### config.mk
export PLATFORM = asap7
export DESIGN_NAME = jtag_master
export DESIGN_NICKNAME = d
export VERILOG_FILES = /design/src/rtl/jtag_master_pkg.sv /design/src/rtl/jtag_tck_gen.sv /design/src/rtl/jtag_master.sv
export SDC_FILE = /design/constraint.sdc
export NUM_CORES = 1
export LEC_CHECK = 0
export ABC_AREA = 1
export BUFFER_PORTS_ARGS = -buffer_cell BUFx2_ASAP7_75t_R
export CAP_MARGIN = 20
export CORE_UTILIZATION = 59
export CORNER = TC
export CTS_CLUSTER_SIZE = 30
export DETAILED_ROUTE_END_ITERATION = 6
export GPL_TIMING_DRIVEN = 0
export PLACE_DENSITY_LB_ADDON = 0.08
export SLEW_MARGIN = 15
export SYNTH_ARGS = -nofsm -noshare
export SYNTH_HDL_FRONTEND = slang
export SYNTH_SLANG_ARGS = --single-unit
### constraint.sdc
# times in ps, capacitances in fF
create_clock -name CLK -period 404 [get_ports CLK]
set_input_delay 0 -clock CLK [delete_from_list [all_inputs] [get_ports CLK]]
set_output_delay 0 -clock CLK [all_outputs]
set_load 1 [all_outputs]
### src/rtl/jtag_master_pkg.sv
// rtl/jtag_master_pkg.sv - shared op/state enums, TMS walk patterns and debug IR opcodes
package jtag_master_pkg;

  typedef enum logic [1:0] {
    OP_RESET    = 2'd0,
    OP_SHIFT_IR = 2'd1,
    OP_SHIFT_DR = 2'd2,
    OP_IDLE     = 2'd3
  } op_e;

  typedef enum logic [2:0] {
    ST_RESET,
    ST_IDLE,
    ST_PRE,
    ST_SHIFT,
    ST_POST,
    ST_DONE
  } state_e;

  // TMS patterns, bit0 is driven on the first TCK of the phase
  localparam logic [5:0] TMS_PRE_RESET = 6'b011111;
  localparam logic [3:0] TMS_PRE_IR    = 4'b0011;
  localparam logic [2:0] TMS_PRE_DR    = 3'b001;
  localparam logic [1:0] TMS_POST      = 2'b01;

  localparam int IR_LEN = 3;

  typedef enum logic [IR_LEN-1:0] {
    IR_IDCODE = 3'b001,
    IR_DTMCS  = 3'b010,
    IR_DMI    = 3'b011,
    IR_BYPASS = 3'b111
  } ir_e;

  function automatic logic pre_tms(op_e op, logic [2:0] step);
    case (op)
      OP_RESET:    return TMS_PRE_RESET[step];
      OP_SHIFT_IR: return TMS_PRE_IR[step[1:0]];
      OP_SHIFT_DR: return TMS_PRE_DR[step[1:0]];
      default:     return 1'b0;
    endcase
  endfunction

endpackage

### src/rtl/jtag_tck_gen.sv
// rtl/jtag_tck_gen.sv - TCK divider with one-CLK rise/fall strobes, held low while disabled
module jtag_tck_gen #(
  parameter int CLK_DIV = 2
) (
  input  logic clk_i,
  input  logic rst_i,
  input  logic en_i,
  output logic tck_o,
  output logic rise_o,
  output logic fall_o
);

  localparam int CW = (CLK_DIV > 1) ? $clog2(CLK_DIV) : 1;
  localparam logic [CW-1:0] CNT_LAST = CW'(CLK_DIV - 1);

  logic [CW-1:0] cnt_q;
  logic          tck_q;
  logic          half_end;

  assign half_end = en_i && (cnt_q == CNT_LAST);

  always_ff @(posedge clk_i) begin
    if (rst_i || !en_i) begin
      cnt_q <= '0;
      tck_q <= 1'b0;
    end else if (half_end) begin
      cnt_q <= '0;
      tck_q <= ~tck_q;
    end else begin
      cnt_q <= cnt_q + 1'b1;
    end
  end

  // Strobes mark the CLK edge on which TCK toggles
  assign tck_o  = tck_q;
  assign rise_o = half_end && !tck_q;
  assign fall_o = half_end && tck_q;

endmodule

### src/rtl/jtag_master.sv
// rtl/jtag_master.sv - command-driven JTAG master: walks the TAP from RTI, shifts IR/DR, returns to RTI
module jtag_master
  import jtag_master_pkg::*;
#(
  parameter int CLK_DIV = 2,
  parameter int MAX_LEN = 32
) (
  input  logic                         CLK,
  input  logic                         RST,
  input  logic                         cmd_valid,
  output logic                         cmd_ready,
  input  logic [1:0]                   cmd_op,
  input  logic [$clog2(MAX_LEN+1)-1:0] cmd_len,
  input  logic [MAX_LEN-1:0]           cmd_data,
  output logic                         rsp_valid,
  output logic [MAX_LEN-1:0]           rsp_data,
  output logic                         TCK,
  output logic                         TMS,
  output logic                         TDI,
  input  logic                         TDO
);

  localparam int LW = $clog2(MAX_LEN + 1);
  localparam int IW = (MAX_LEN > 1) ? $clog2(MAX_LEN) : 1;

  state_e             state_q, state_d;
  op_e                op_q;
  logic [LW-1:0]      len_q, step_q, len_eff, pre_last;
  logic [MAX_LEN-1:0] sh_q, cap_q, rsp_q;
  logic               busy, tck_rise, tck_fall, acc;

  jtag_tck_gen #(.CLK_DIV(CLK_DIV)) u_tck (
    .clk_i  (CLK),
    .rst_i  (RST),
    .en_i   (busy),
    .tck_o  (TCK),
    .rise_o (tck_rise),
    .fall_o (tck_fall)
  );

  assign acc = cmd_valid && cmd_ready;

  always_comb begin
    len_eff = cmd_len;
    if (cmd_len == '0)
      len_eff = LW'(1);
    else if (cmd_len > LW'(MAX_LEN))
      len_eff = LW'(MAX_LEN);
  end

  // RESET and IDLE ops do all their clocking in PRE and skip SHIFT/POST
  always_comb begin
    case (op_q)
      OP_RESET:    pre_last = LW'(5);
      OP_SHIFT_IR: pre_last = LW'(3);
      OP_SHIFT_DR: pre_last = LW'(2);
      default:     pre_last = len_q - LW'(1);
    endcase
  end

  always_comb begin
    state_d   = state_q;
    cmd_ready = 1'b0;
    rsp_valid = 1'b0;
    busy      = 1'b0;
    TMS       = 1'b1;
    TDI       = 1'b0;
    case (state_q)
      ST_RESET: state_d = ST_IDLE;
      ST_IDLE, ST_DONE: begin
        cmd_ready = 1'b1;
        rsp_valid = (state_q == ST_DONE);
        state_d   = cmd_valid ? ST_PRE : ST_IDLE;
      end
      ST_PRE: begin
        busy = 1'b1;
        TMS  = pre_tms(op_q, step_q[2:0]);
        if (tck_fall && step_q == pre_last)
          state_d = (op_q == OP_SHIFT_IR || op_q == OP_SHIFT_DR) ? ST_SHIFT : ST_DONE;
      end
      ST_SHIFT: begin
        busy = 1'b1;
        TMS  = (step_q == len_q - LW'(1));
        TDI  = sh_q[0];
        if (tck_fall && TMS)
          state_d = ST_POST;
      end
      ST_POST: begin
        busy = 1'b1;
        TMS  = TMS_POST[step_q[0]];
        if (tck_fall && step_q[0])
          state_d = ST_DONE;
      end
      default: state_d = ST_RESET;
    endcase
  end

  always_ff @(posedge CLK) begin
    if (RST) begin
      state_q <= ST_RESET;
      op_q    <= OP_RESET;
      len_q   <= '0;
      step_q  <= '0;
      sh_q    <= '0;
      cap_q   <= '0;
      rsp_q   <= '0;
    end else begin
      state_q <= state_d;
      if (acc) begin
        op_q   <= op_e'(cmd_op);
        len_q  <= len_eff;
        step_q <= '0;
        sh_q   <= cmd_data;
        cap_q  <= '0;
      end else begin
        if (tck_rise && state_q == ST_SHIFT)
          cap_q[step_q[IW-1:0]] <= TDO;
        if (tck_fall) begin
          if (state_q == ST_SHIFT)
            sh_q <= sh_q >> 1;
          step_q <= (state_d != state_q) ? '0 : step_q + LW'(1);
        end
      end
      if (state_d == ST_DONE && state_q != ST_DONE)
        rsp_q <= cap_q;
    end
  end

  assign rsp_data = rsp_q;

endmodule
==> out/metrics.csv, run 1 <==
metric,value,unit
clockBufferDepth,2,
cp.required,473,ps
clk_latency,83,ps
avgSynthCellArea,0.129,um^2
gr-total-overflow,0,
synth_adder_area_share,0,%
r2r-end,rsp_data[22],
cts_buffers,17,
cts_root_buffer,BUFx4,
areaGrowthSynthToFinish,29.8,%
ys_warn_count,1,
yosys.area.top_type,DFFHQNx1,
synth_comb_area_leader,compound AO/OA/AOI/OAI gates,
synthTopCellsByArea,"DFFHQNx1 (38%), NAND2x1 (11%), OA211x2 (7.9%), AOI21x1 (6.4%), NOR2x1 (5.1%)",
place_congestion,0.551,
drtAntennaViolNets,0,
final_nets,985,
holdCritPathClass,in2reg,
drive_above_1_share,47.8,%
synth_nets,738,
cts_tree,built,
synth-simple-area-share,24.4,%
max_freq,2.52,GHz
grt_usage,11.2,%
finalHoldViolations,0,
portBuffers,80,
drv_cap,0,
routed_wl,1950,um
die_area,206,um^2
synth_cell_types,34,
yosysMostFrequentCell,DFFHQNx1,
htreeDepth,4,
drc_errors,0,
period_share,98.4,%
fin_ws,6.66,ps
synth_seq_cells,116,
crit_path_start,state_q[2],
cp.arrival,466,ps
rr_startpoint,state_q[2],
synthFlopType,DFFHQNx1,
coreArea,150,um^2
report.final.slew_viol_count,0,
first_global_vias,6608,
status,completed,
netlist.area_leader.share,37.6,%
globalRoutem3Util,24.0,%
dr.pass1.iters,4,
path_clk_slew,14,ps
cp-end-kind,flip-flop,
grt_pass1_wl,3030,um
critPathKind,reg2reg,
ios,81,
pre_cts_ws,-16.9,ps
setup_violations,0,
relSlewSlack,77.9,%
hpwl,1230,um
ir_drop,0.00350,V
synth_xor_xnor_area_share,2.92,%
vias,7012,
die_w,14.3,um
seq_area_frac_synth,37.6,%
antenna_cells,0,
synth_area,89.9,um^2
whs,4.34,ps
synthArstFlopShare,0,%
ys_top_cells_by_count,"DFFHQNx1 (116), NAND2x1 (115), INVx1 (71)",
worst_pin_slew,70.8,ps
cellPowerDensity,8710,nW/um^2
cp_max_fo,10,
wl_per_cell,1.87,um
use_m2,23.2,%
viasPerCell,6.72,
initial_core_util,60.1,%
grt_max_degree,17,
clock_sink_count,116,
worstSetupEndpoint,rsp_data[22],
use_m4,3.60,%
skew,5.04,ps
rsz0062_at_grt,true,
reg2reg_slack,7,ps
drt_iter0_drc,104,
busiest_layer,M3,
cp-start-kind,flip-flop,
synthCells,694,
rows,45,
fin_crit,397,ps
r2r_cells,12,
synth_compound_area_share,25.5,%
p_leak,0.118,uW
die_h,14.3,um
==> worst max-delay path, stage by stage (launching register included) <==
cell      delay [ps]
DFFHQNx1          61
INVx3             19
NOR2x1            23
OAI21x1           33
INVx1             22
BUFx3             36
NAND3x1           32
OAI21x1           22
NOR2x2            25
NOR2x2            33
BUFx12f           32
AOI21x1           15
OA21x2            24
==> flip-flops by register name (all words and copies together), names as in the netlist, named ones only <==
| register | count |
|---|---|
| u_tck.tck_o | 1 |
| u_tck.cnt_q | 1 |
| len_q | 6 |
| cap_q | 32 |
| rsp_data | 32 |
| state_q | 3 |
| sh_q | 32 |
| step_q | 6 |
| op_q | 2 |
==> metrics by stage <==
step	power, uW	utilization [%]	cells	area (um^2)	TNS (ps)
4_1_cts	1000	75.9	1011	113	0
3_5_place_dp	519	65.7	864	98.3	-389
2_1_floorplan	498	-	694	89.9	0
6_report	1020	77.9	1044	117	0
3_3_place_gp	517	65.7	864	98.3	-359
5_1_grt	1040	77.9	1044	117	-40.8
==> final cells by class <==
class,count,area (um^2)
sequential,116,33.9
clock buffer,27,6.04
multi-input combinational,455,47.7
clock inverter,5,0.642
inverter,78,3.65
tap,90,2.62
fill,664,33.0
buffer,46,5.06
timing repair buffer,227,17.0
==> layout by cell type, fill, tap and decap left out, drive strengths merged, types with 6 or more instances in the layout <==
| cell type | instances |
|---|---|
| AND3 | 24 |
| DFFHQN | 116 |
| AND2 | 7 |
| NOR2 | 59 |
| AO21 | 36 |
| BUF | 300 |
| AOI21 | 49 |
| OA21 | 39 |
| OAI21 | 15 |
| OA211 | 61 |
| XOR2 | 14 |
| INV | 82 |
| NAND2 | 121 |
| NAND3 | 10 |
| AO32 | 6 |
| OR3 | 6 |
==> cell families (layout without fill, tap and decap cells) <==
family	count (synthesis)	count (layout)
AOI/OAI and AO/OA	209	209
xor gates and xnor gates	16	16
buffers and inverters	124	383
DFF	116	116
and+or+nand+nor	229	230
==> routing by layer <==
| layer | part of all wire [%] | vias up | wire length, um |
|---|---|---|---|
| M2 | 35 | 3775 | 685 |
| M5 | 3.0 | 0 | 58 |
| M4 | 8.4 | 67 | 164 |
| M7 | 0 | - | 0 |
| M3 | 53 | 384 | 1040 |
| M6 | 0 | 0 | 0 |
| M1 | - | 2786 | - |
==> worst min path at each step <==
stage	start	end	cells after the start
after floorplan	cmd_len[1]	len_q[1]	1
after CTS	cmd_data[11]	sh_q[11]	5
after global routing	cmd_data[1]	sh_q[1]	5
after detailed placement	cmd_op[1]	op_q[1]	2
after global placement	cmd_op[1]	op_q[1]	2
final	cmd_data[25]	sh_q[25]	5
==> where the power goes <==
part           switching, uW  total, uW  internal (uW)
combinational           86.8        171           84.3
clock                    153        473            319
sequential              10.3        372            361
total                    251       1020            765
==> repair_timing <==
item | 4_1_cts | 5_1_grt
pin swaps | 2 | 8
endpoints found under the setup margin | 32 | 29
setup buffers | 1 | 17
hold buffers | 113 | 15
endpoints found under the hold margin | 110 | 15
gates resized for setup | 2 | 13
gates cloned | 1 | 1
No activity file was read; power rests on OpenSTA's default activity.
==> run 2: changes to the inputs <==
--- a/config.mk
+++ b/config.mk
@@ -6,15 +6,16 @@
 export NUM_CORES = 1
 export LEC_CHECK = 0
 export ABC_AREA = 1
-export BUFFER_PORTS_ARGS = -buffer_cell BUFx2_ASAP7_75t_R
 export CAP_MARGIN = 20
-export CORE_UTILIZATION = 59
+export CORE_UTILIZATION = 63
 export CORNER = TC
 export CTS_CLUSTER_SIZE = 30
 export DETAILED_ROUTE_END_ITERATION = 6
+export DONT_BUFFER_PORTS = 1
 export GPL_TIMING_DRIVEN = 0
 export PLACE_DENSITY_LB_ADDON = 0.08
 export SLEW_MARGIN = 15
 export SYNTH_ARGS = -nofsm -noshare
 export SYNTH_HDL_FRONTEND = slang
 export SYNTH_SLANG_ARGS = --single-unit
+export TNS_END_PERCENT = 5
==> run 2 against run 1 <==
  * Non-clock buffer count is 65 lower
  * Cell count is 6.7% lower
  * Count of clock-buffer cells in the layout stayed put
  * Critical path type unchanged
  * Power is 6.9% lower
  * Critical path depth is 2 higher
  * Largest power group unchanged
  * Hold slack worse by 0.92 ps
  * Clock power is 15% lower
==> out/metrics.csv, run 2 (synthesis results as in run 1) <==
metric,value,unit
p_leak,0.111,uW
first_global_vias,6477,
finalPower,946,uW
clkPwrFrac,42.3,%
portBuffers,0,
worst_pin_slew,71.3,ps
clock_sink_count,116,
seqPwrFrac,39.3,%
p_sw,243,uW
reg2reg_slack,10,ps
grt_pass1_wl,3030,um
wl_per_cell,1.93,um
cp-start-kind,flip-flop,
pre_cts_ws,-29.1,ps
path_clk_slew,15,ps
drt_iter0_drc,98,
pwr-share-comb,18.3,%
initial_core_util,65.1,%
coreArea,138,um^2
gr-total-overflow,0,
max_freq,2.54,GHz
place_congestion,0.555,
antenna_cells,0,
viasPerCell,6.94,
cts_buffers,17,
drv_cap,0,
m4_length,200,um
status,completed,
wl_m2,667,um
fillCellCount,581,
wl_m3,961,um
r2r-end,rsp_data[4],
areaGrowthSynthToFinish,22.8,%
finalHoldViolations,0,
htreeDepth,4,
crit_path_max_incr_delay,58,ps
path_cells,BUFx6f -> NAND2x2 -> NOR2x2 -> NAND2x1 -> NAND2x1 -> XOR2x2 -> OAI21x1 -> NAND3x2 -> NOR2x2 -> NOR2x2 -> NOR2x2 -> BUFx12f -> AOI21x1 -> OA21x2,
final_common_cell,BUFx2,
grt_max_degree,17,
cts_root_buffer,BUFx4,
layout_common_cells,"BUFx2 (180), NAND2x1 (115), DFFHQNx1 (115), INVx1 (69), OA211x2 (61)",
fin_crit,394,ps
drc_errors,0,
rsz0062_at_grt,true,
rows,43,
vias,6756,
clockBufferDepth,2,
fin_ws,10.1,ps
report.final.slew_viol_count,0,
skew,4.68,ps
die_h,13.9,um
period_share,97.5,%
min_from,cmd_data[3],
hold_path_end,sh_q[3],
critPathSlowestCell,DFFHQNx1,
cp.arrival,462,ps
cts_tree,built,
cellPowerDensity,8580,nW/um^2
drive_above_1_share,43.6,%
grt_usage,11.9,%
hold_depth,5,
routed_wl,1880,um
relSlewSlack,77.7,%
rr_startpoint,len_q[2],
critPathKind,reg2reg,
dr.pass1.iters,4,
p_int,703,uW
crit_top_cell,NOR2x2,
ios,81,
holdCritPathClass,in2reg,
setup_violations,0,
p_sw_share,25.7,%
cp_max_fo,10,
ir_drop,0.00359,V
worst-path-buf-inv,2,
clk_latency,82,ps
crit_family,simple AND/OR/NAND/NOR gates,
die_area,194,um^2
hpwl,1190,um
cp.required,472,ps
cp-end-kind,flip-flop,
die_w,13.9,um
r2r_cells,14,
drtAntennaViolNets,0,
final_nets,920,
## run 2: changes by cell type in the layout (fill, tap and decap cells not counted), sizes merged
cell     previous run  this run
CKINVDC             1         0
BUF               300       235
## run 2: per-layer routing
metal / vias to the layer above / part of all wire (%) / track usage [%]
M4: 54 / 11 / 3.59
M5: 0 / 2.7 / 3.49
M3: 418 / 51 / 25.2
M7: - / 0 / 0
M1: 2654 / - / -
M2: 3630 / 35 / 25.7
M6: 0 / 0 / 0
## run 2: area by class of cell
cell class	count	area (um^2)	area share, %
buffer	46	5.03	4.56
clock buffer	27	5.03	4.56
clock inverter	4	0.350	0.317
inverter	78	3.62	3.28
multi-input combinational	455	47.7	43.3
sequential	116	33.8	30.7
tap	86	2.51	2.27
timing repair buffer	162	12.2	11.1
## run 2: power by group through the flow
stage | registers, uW | clock network [uW] | logic (uW)
2_1_floorplan | 381 | 0 | 117
3_3_place_gp | 382 | 0 | 126
3_5_place_dp | 382 | 0 | 128
4_1_cts | 372 | 401 | 166
5_1_grt | 372 | 413 | 181
6_report | 372 | 401 | 173
## run 2: worst max path at each step
stage                     startpoint           end  slack [ps]  depth (start not counted)
after floorplan           state_q[2]  rsp_data[10]          23                         12
after global placement    state_q[2]  rsp_data[19]         -25                         12
after detailed placement  state_q[2]  rsp_data[22]         -29                         12
after CTS                    op_q[1]  rsp_data[19]           4                         15
after global routing        len_q[0]   rsp_data[4]          -3                         15
final                       len_q[2]   rsp_data[4]          10                         14
## run 2: worst reg2reg max path: stages, from the launching register on
cell and delay [ps]:
DFFHQNx1 58, BUFx6f 26, NAND2x2 12, NOR2x2 15
NAND2x1 19, NAND2x1 17, XOR2x2 40, OAI21x1 19
NAND3x2 29, NOR2x2 20, NOR2x2 23, NOR2x2 29
BUFx12f 35, AOI21x1 14, OA21x2 25
## run 2: per-stage QoR
step / cell area (um^2) / util, % / setup TNS, ps / hold WS (ps) / std cells
after floorplan: 89.9 / - / 0 / 10.4 / 694
after global placement: 92.4 / 67.0 / -623 / 10.9 / 780
after detailed placement: 92.4 / 67.0 / -766 / 11.0 / 780
after CTS: 109 / 79.1 / 0 / 0.0624 / 964
after global routing: 110 / 80.0 / -9.15 / 0.0219 / 974
final: 110 / 80.0 / 0 / 3.42 / 974
## run 2: repair_timing
| item | CTS | global route |
|---|---|---|
| setup buffers | 7 | 7 |
| endpoints found under the hold margin | 116 | 1 |
| endpoints found under the setup margin | 32 | 42 |
| pin swaps | 2 | 6 |
| gates cloned | 0 | 2 |
| hold buffers | 146 | 1 |
| resized for setup | 1 | 7 |
==> run 3: changes to the inputs <==
--- a/config.mk
+++ b/config.mk
@@ -13,6 +13,7 @@
 export DETAILED_ROUTE_END_ITERATION = 6
 export DONT_BUFFER_PORTS = 1
 export GPL_TIMING_DRIVEN = 0
+export MAX_ROUTING_LAYER = M5
 export PLACE_DENSITY_LB_ADDON = 0.08
 export SLEW_MARGIN = 15
 export SYNTH_ARGS = -nofsm -noshare
==> run 3 against run 2 <==
  * Worst setup slack lost 1.6 ps
  * Wire length shrank 0.21%
  * Power is essentially flat
  * Hold slack is essentially flat
  * Clock skew grew 0.71 ps
  * First-iteration DRC count shrank 2.0%
  * Die area is the same
  * Count of clock-buffer cells in the layout is the same
  * Via count shrank 1.2%
  * Maximum frequency shrank 0.39%
  * Sequential share of layout area is essentially flat
  * Critical path type unchanged
  * Largest cell class unchanged
  * Largest power group unchanged
  * Highest routed layer unchanged
==> out/metrics.csv, run 3 (synthesis results as in run 1) <==
metric,value,unit
status,completed,
cp_max_fo,10,
finalSetupTns,0,ps
holdCritPathClass,in2reg,
p_leak,0.111,uW
report.final.slew_viol_count,0,
die_area,194,um^2
worst_pin_slew,71.3,ps
viasPerCell,6.84,
rows,43,
cp-end-kind,flip-flop,
initial_core_util,65.1,%
drive_above_1_share,43.7,%
drc_errors,0,
grt_usage,15.6,%
routed_wl,1880,um
p_int,704,uW
seqPwrFrac,39.3,%
cp-start-kind,flip-flop,
skew,5.38,ps
drv_cap,0,
hpwl,1190,um
cp.arrival,464,ps
setup_violations,0,
vias,6672,
grt_pass1_wl,3020,um
path_cells,BUFx6f -> NAND2x2 -> NOR2x2 -> NAND2x1 -> NAND2x1 -> XOR2x2 -> OAI21x1 -> NAND3x2 -> NOR2x2 -> NOR2x2 -> NOR2x2 -> BUFx12f -> AOI21x1 -> OA21x2,
cts_tree,built,
pwr-share-comb,18.4,%
fin_crit,395,ps
finalPower,947,uW
hold_depth,5,
fin_ws,8.53,ps
critPathKind,reg2reg,
clk_latency,83,ps
clkPwrFrac,42.3,%
ir_drop,0.00365,V
max_freq,2.53,GHz
r2r_cells,14,
die_w,13.9,um
pre_cts_ws,-29.2,ps
antenna_cells,0,
drt_iter0_drc,96,
final_nets,922,
coreArea,138,um^2
crit_family,simple AND/OR/NAND/NOR gates,
grt_max_degree,17,
cellPowerDensity,8570,nW/um^2
min_from,cmd_data[7],
drtAntennaViolNets,0,
p_sw,243,uW
areaGrowthSynthToFinish,23.0,%
cts_buffers,17,
wl_per_cell,1.92,um
hold_path_end,sh_q[7],
portBuffers,0,
p_sw_share,25.7,%
cp.required,472,ps
whs,3.42,ps
clockBufferDepth,2,
relSlewSlack,77.7,%
clock_sink_count,116,
gr-total-overflow,0,
period_share,97.9,%
crit_top_cell,NOR2x2,
worst-path-buf-inv,2,
crit_path_max_incr_delay,58,ps
ios,81,
dr.pass1.iters,4,
final_common_cell,BUFx2,
die_h,13.9,um
reg2reg_slack,9,ps
critPathSlowestCell,DFFHQNx1,
layout_common_cells,"BUFx2 (181), NAND2x1 (115), DFFHQNx1 (115), INVx1 (69), OA211x2 (61)",
first_global_vias,6466,
path_clk_slew,15,ps
r2r-end,rsp_data[4],
place_congestion,0.595,
post-route-util,80.1,%
rr_startpoint,len_q[2],
cts_root_buffer,BUFx4,
finalHoldViolations,0,
htreeDepth,4,
[run 3: stage by stage]
| step | cell area [um^2] | cells |
|---|---|---|
| after floorplan | 89.9 | 694 |
| after detailed placement | 92.4 | 780 |
| after CTS | 109 | 964 |
| after global placement | 92.4 | 780 |
| after global routing | 110 | 976 |
| final | 110 | 976 |
[run 3: layout make-up]
| class | instances | area, um^2 |
|---|---|---|
| fill | 572 | 27.4 |
| buffer | 46 | 5.03 |
| timing repair buffer | 164 | 12.4 |
| tap | 86 | 2.51 |
| clock inverter | 4 | 0.350 |
| multi-input combinational | 455 | 47.7 |
| sequential | 116 | 33.8 |
| clock buffer | 27 | 5.03 |
| inverter | 78 | 3.62 |
[run 3: power by group through the flow]
stage	clock network [uW]	logic, uW	registers [uW]
2_1_floorplan	0	117	381
4_1_cts	401	166	372
5_1_grt	413	182	372
6_report	400	175	372
3_5_place_dp	0	128	382
3_3_place_gp	0	126	382
[run 3: tightest hold or removal path: cells and delay by family]
kind	cells	cell delay [ps]
AOI/OAI and AO/OA	2	49
buffers and inverters	3	51
[run 3: routing by layer]
| metal | wire, um | track usage [%] | vias up |
|---|---|---|---|
| M1 | - | - | 2659 |
| M2 | 689 | 26.2 | 3553 |
| M3 | 965 | 25.4 | 404 |
| M4 | 174 | 3.12 | 56 |
| M5 | 47 | 3.21 | 0 |
| M6 | 0 | - | 0 |
| M7 | 0 | - | - |
[run 3: worst max path at each step]
stage,startpoint,end,slack [ps],depth (start not counted)
final,len_q[2],rsp_data[4],9,14
after detailed placement,state_q[2],rsp_data[22],-29,12
after global placement,state_q[2],rsp_data[19],-25,12
after floorplan,state_q[2],rsp_data[10],23,12
after global routing,op_q[1],rsp_data[4],-2,14
after CTS,op_q[1],rsp_data[19],4,15
[run 3: repair_timing]
item,CTS,global route
endpoints found under the hold margin,116,2
endpoints found under the setup margin,32,41
pin swaps,2,6
hold buffers,146,2
cloned,0,2
gates resized for setup,1,7
setup buffers,7,8
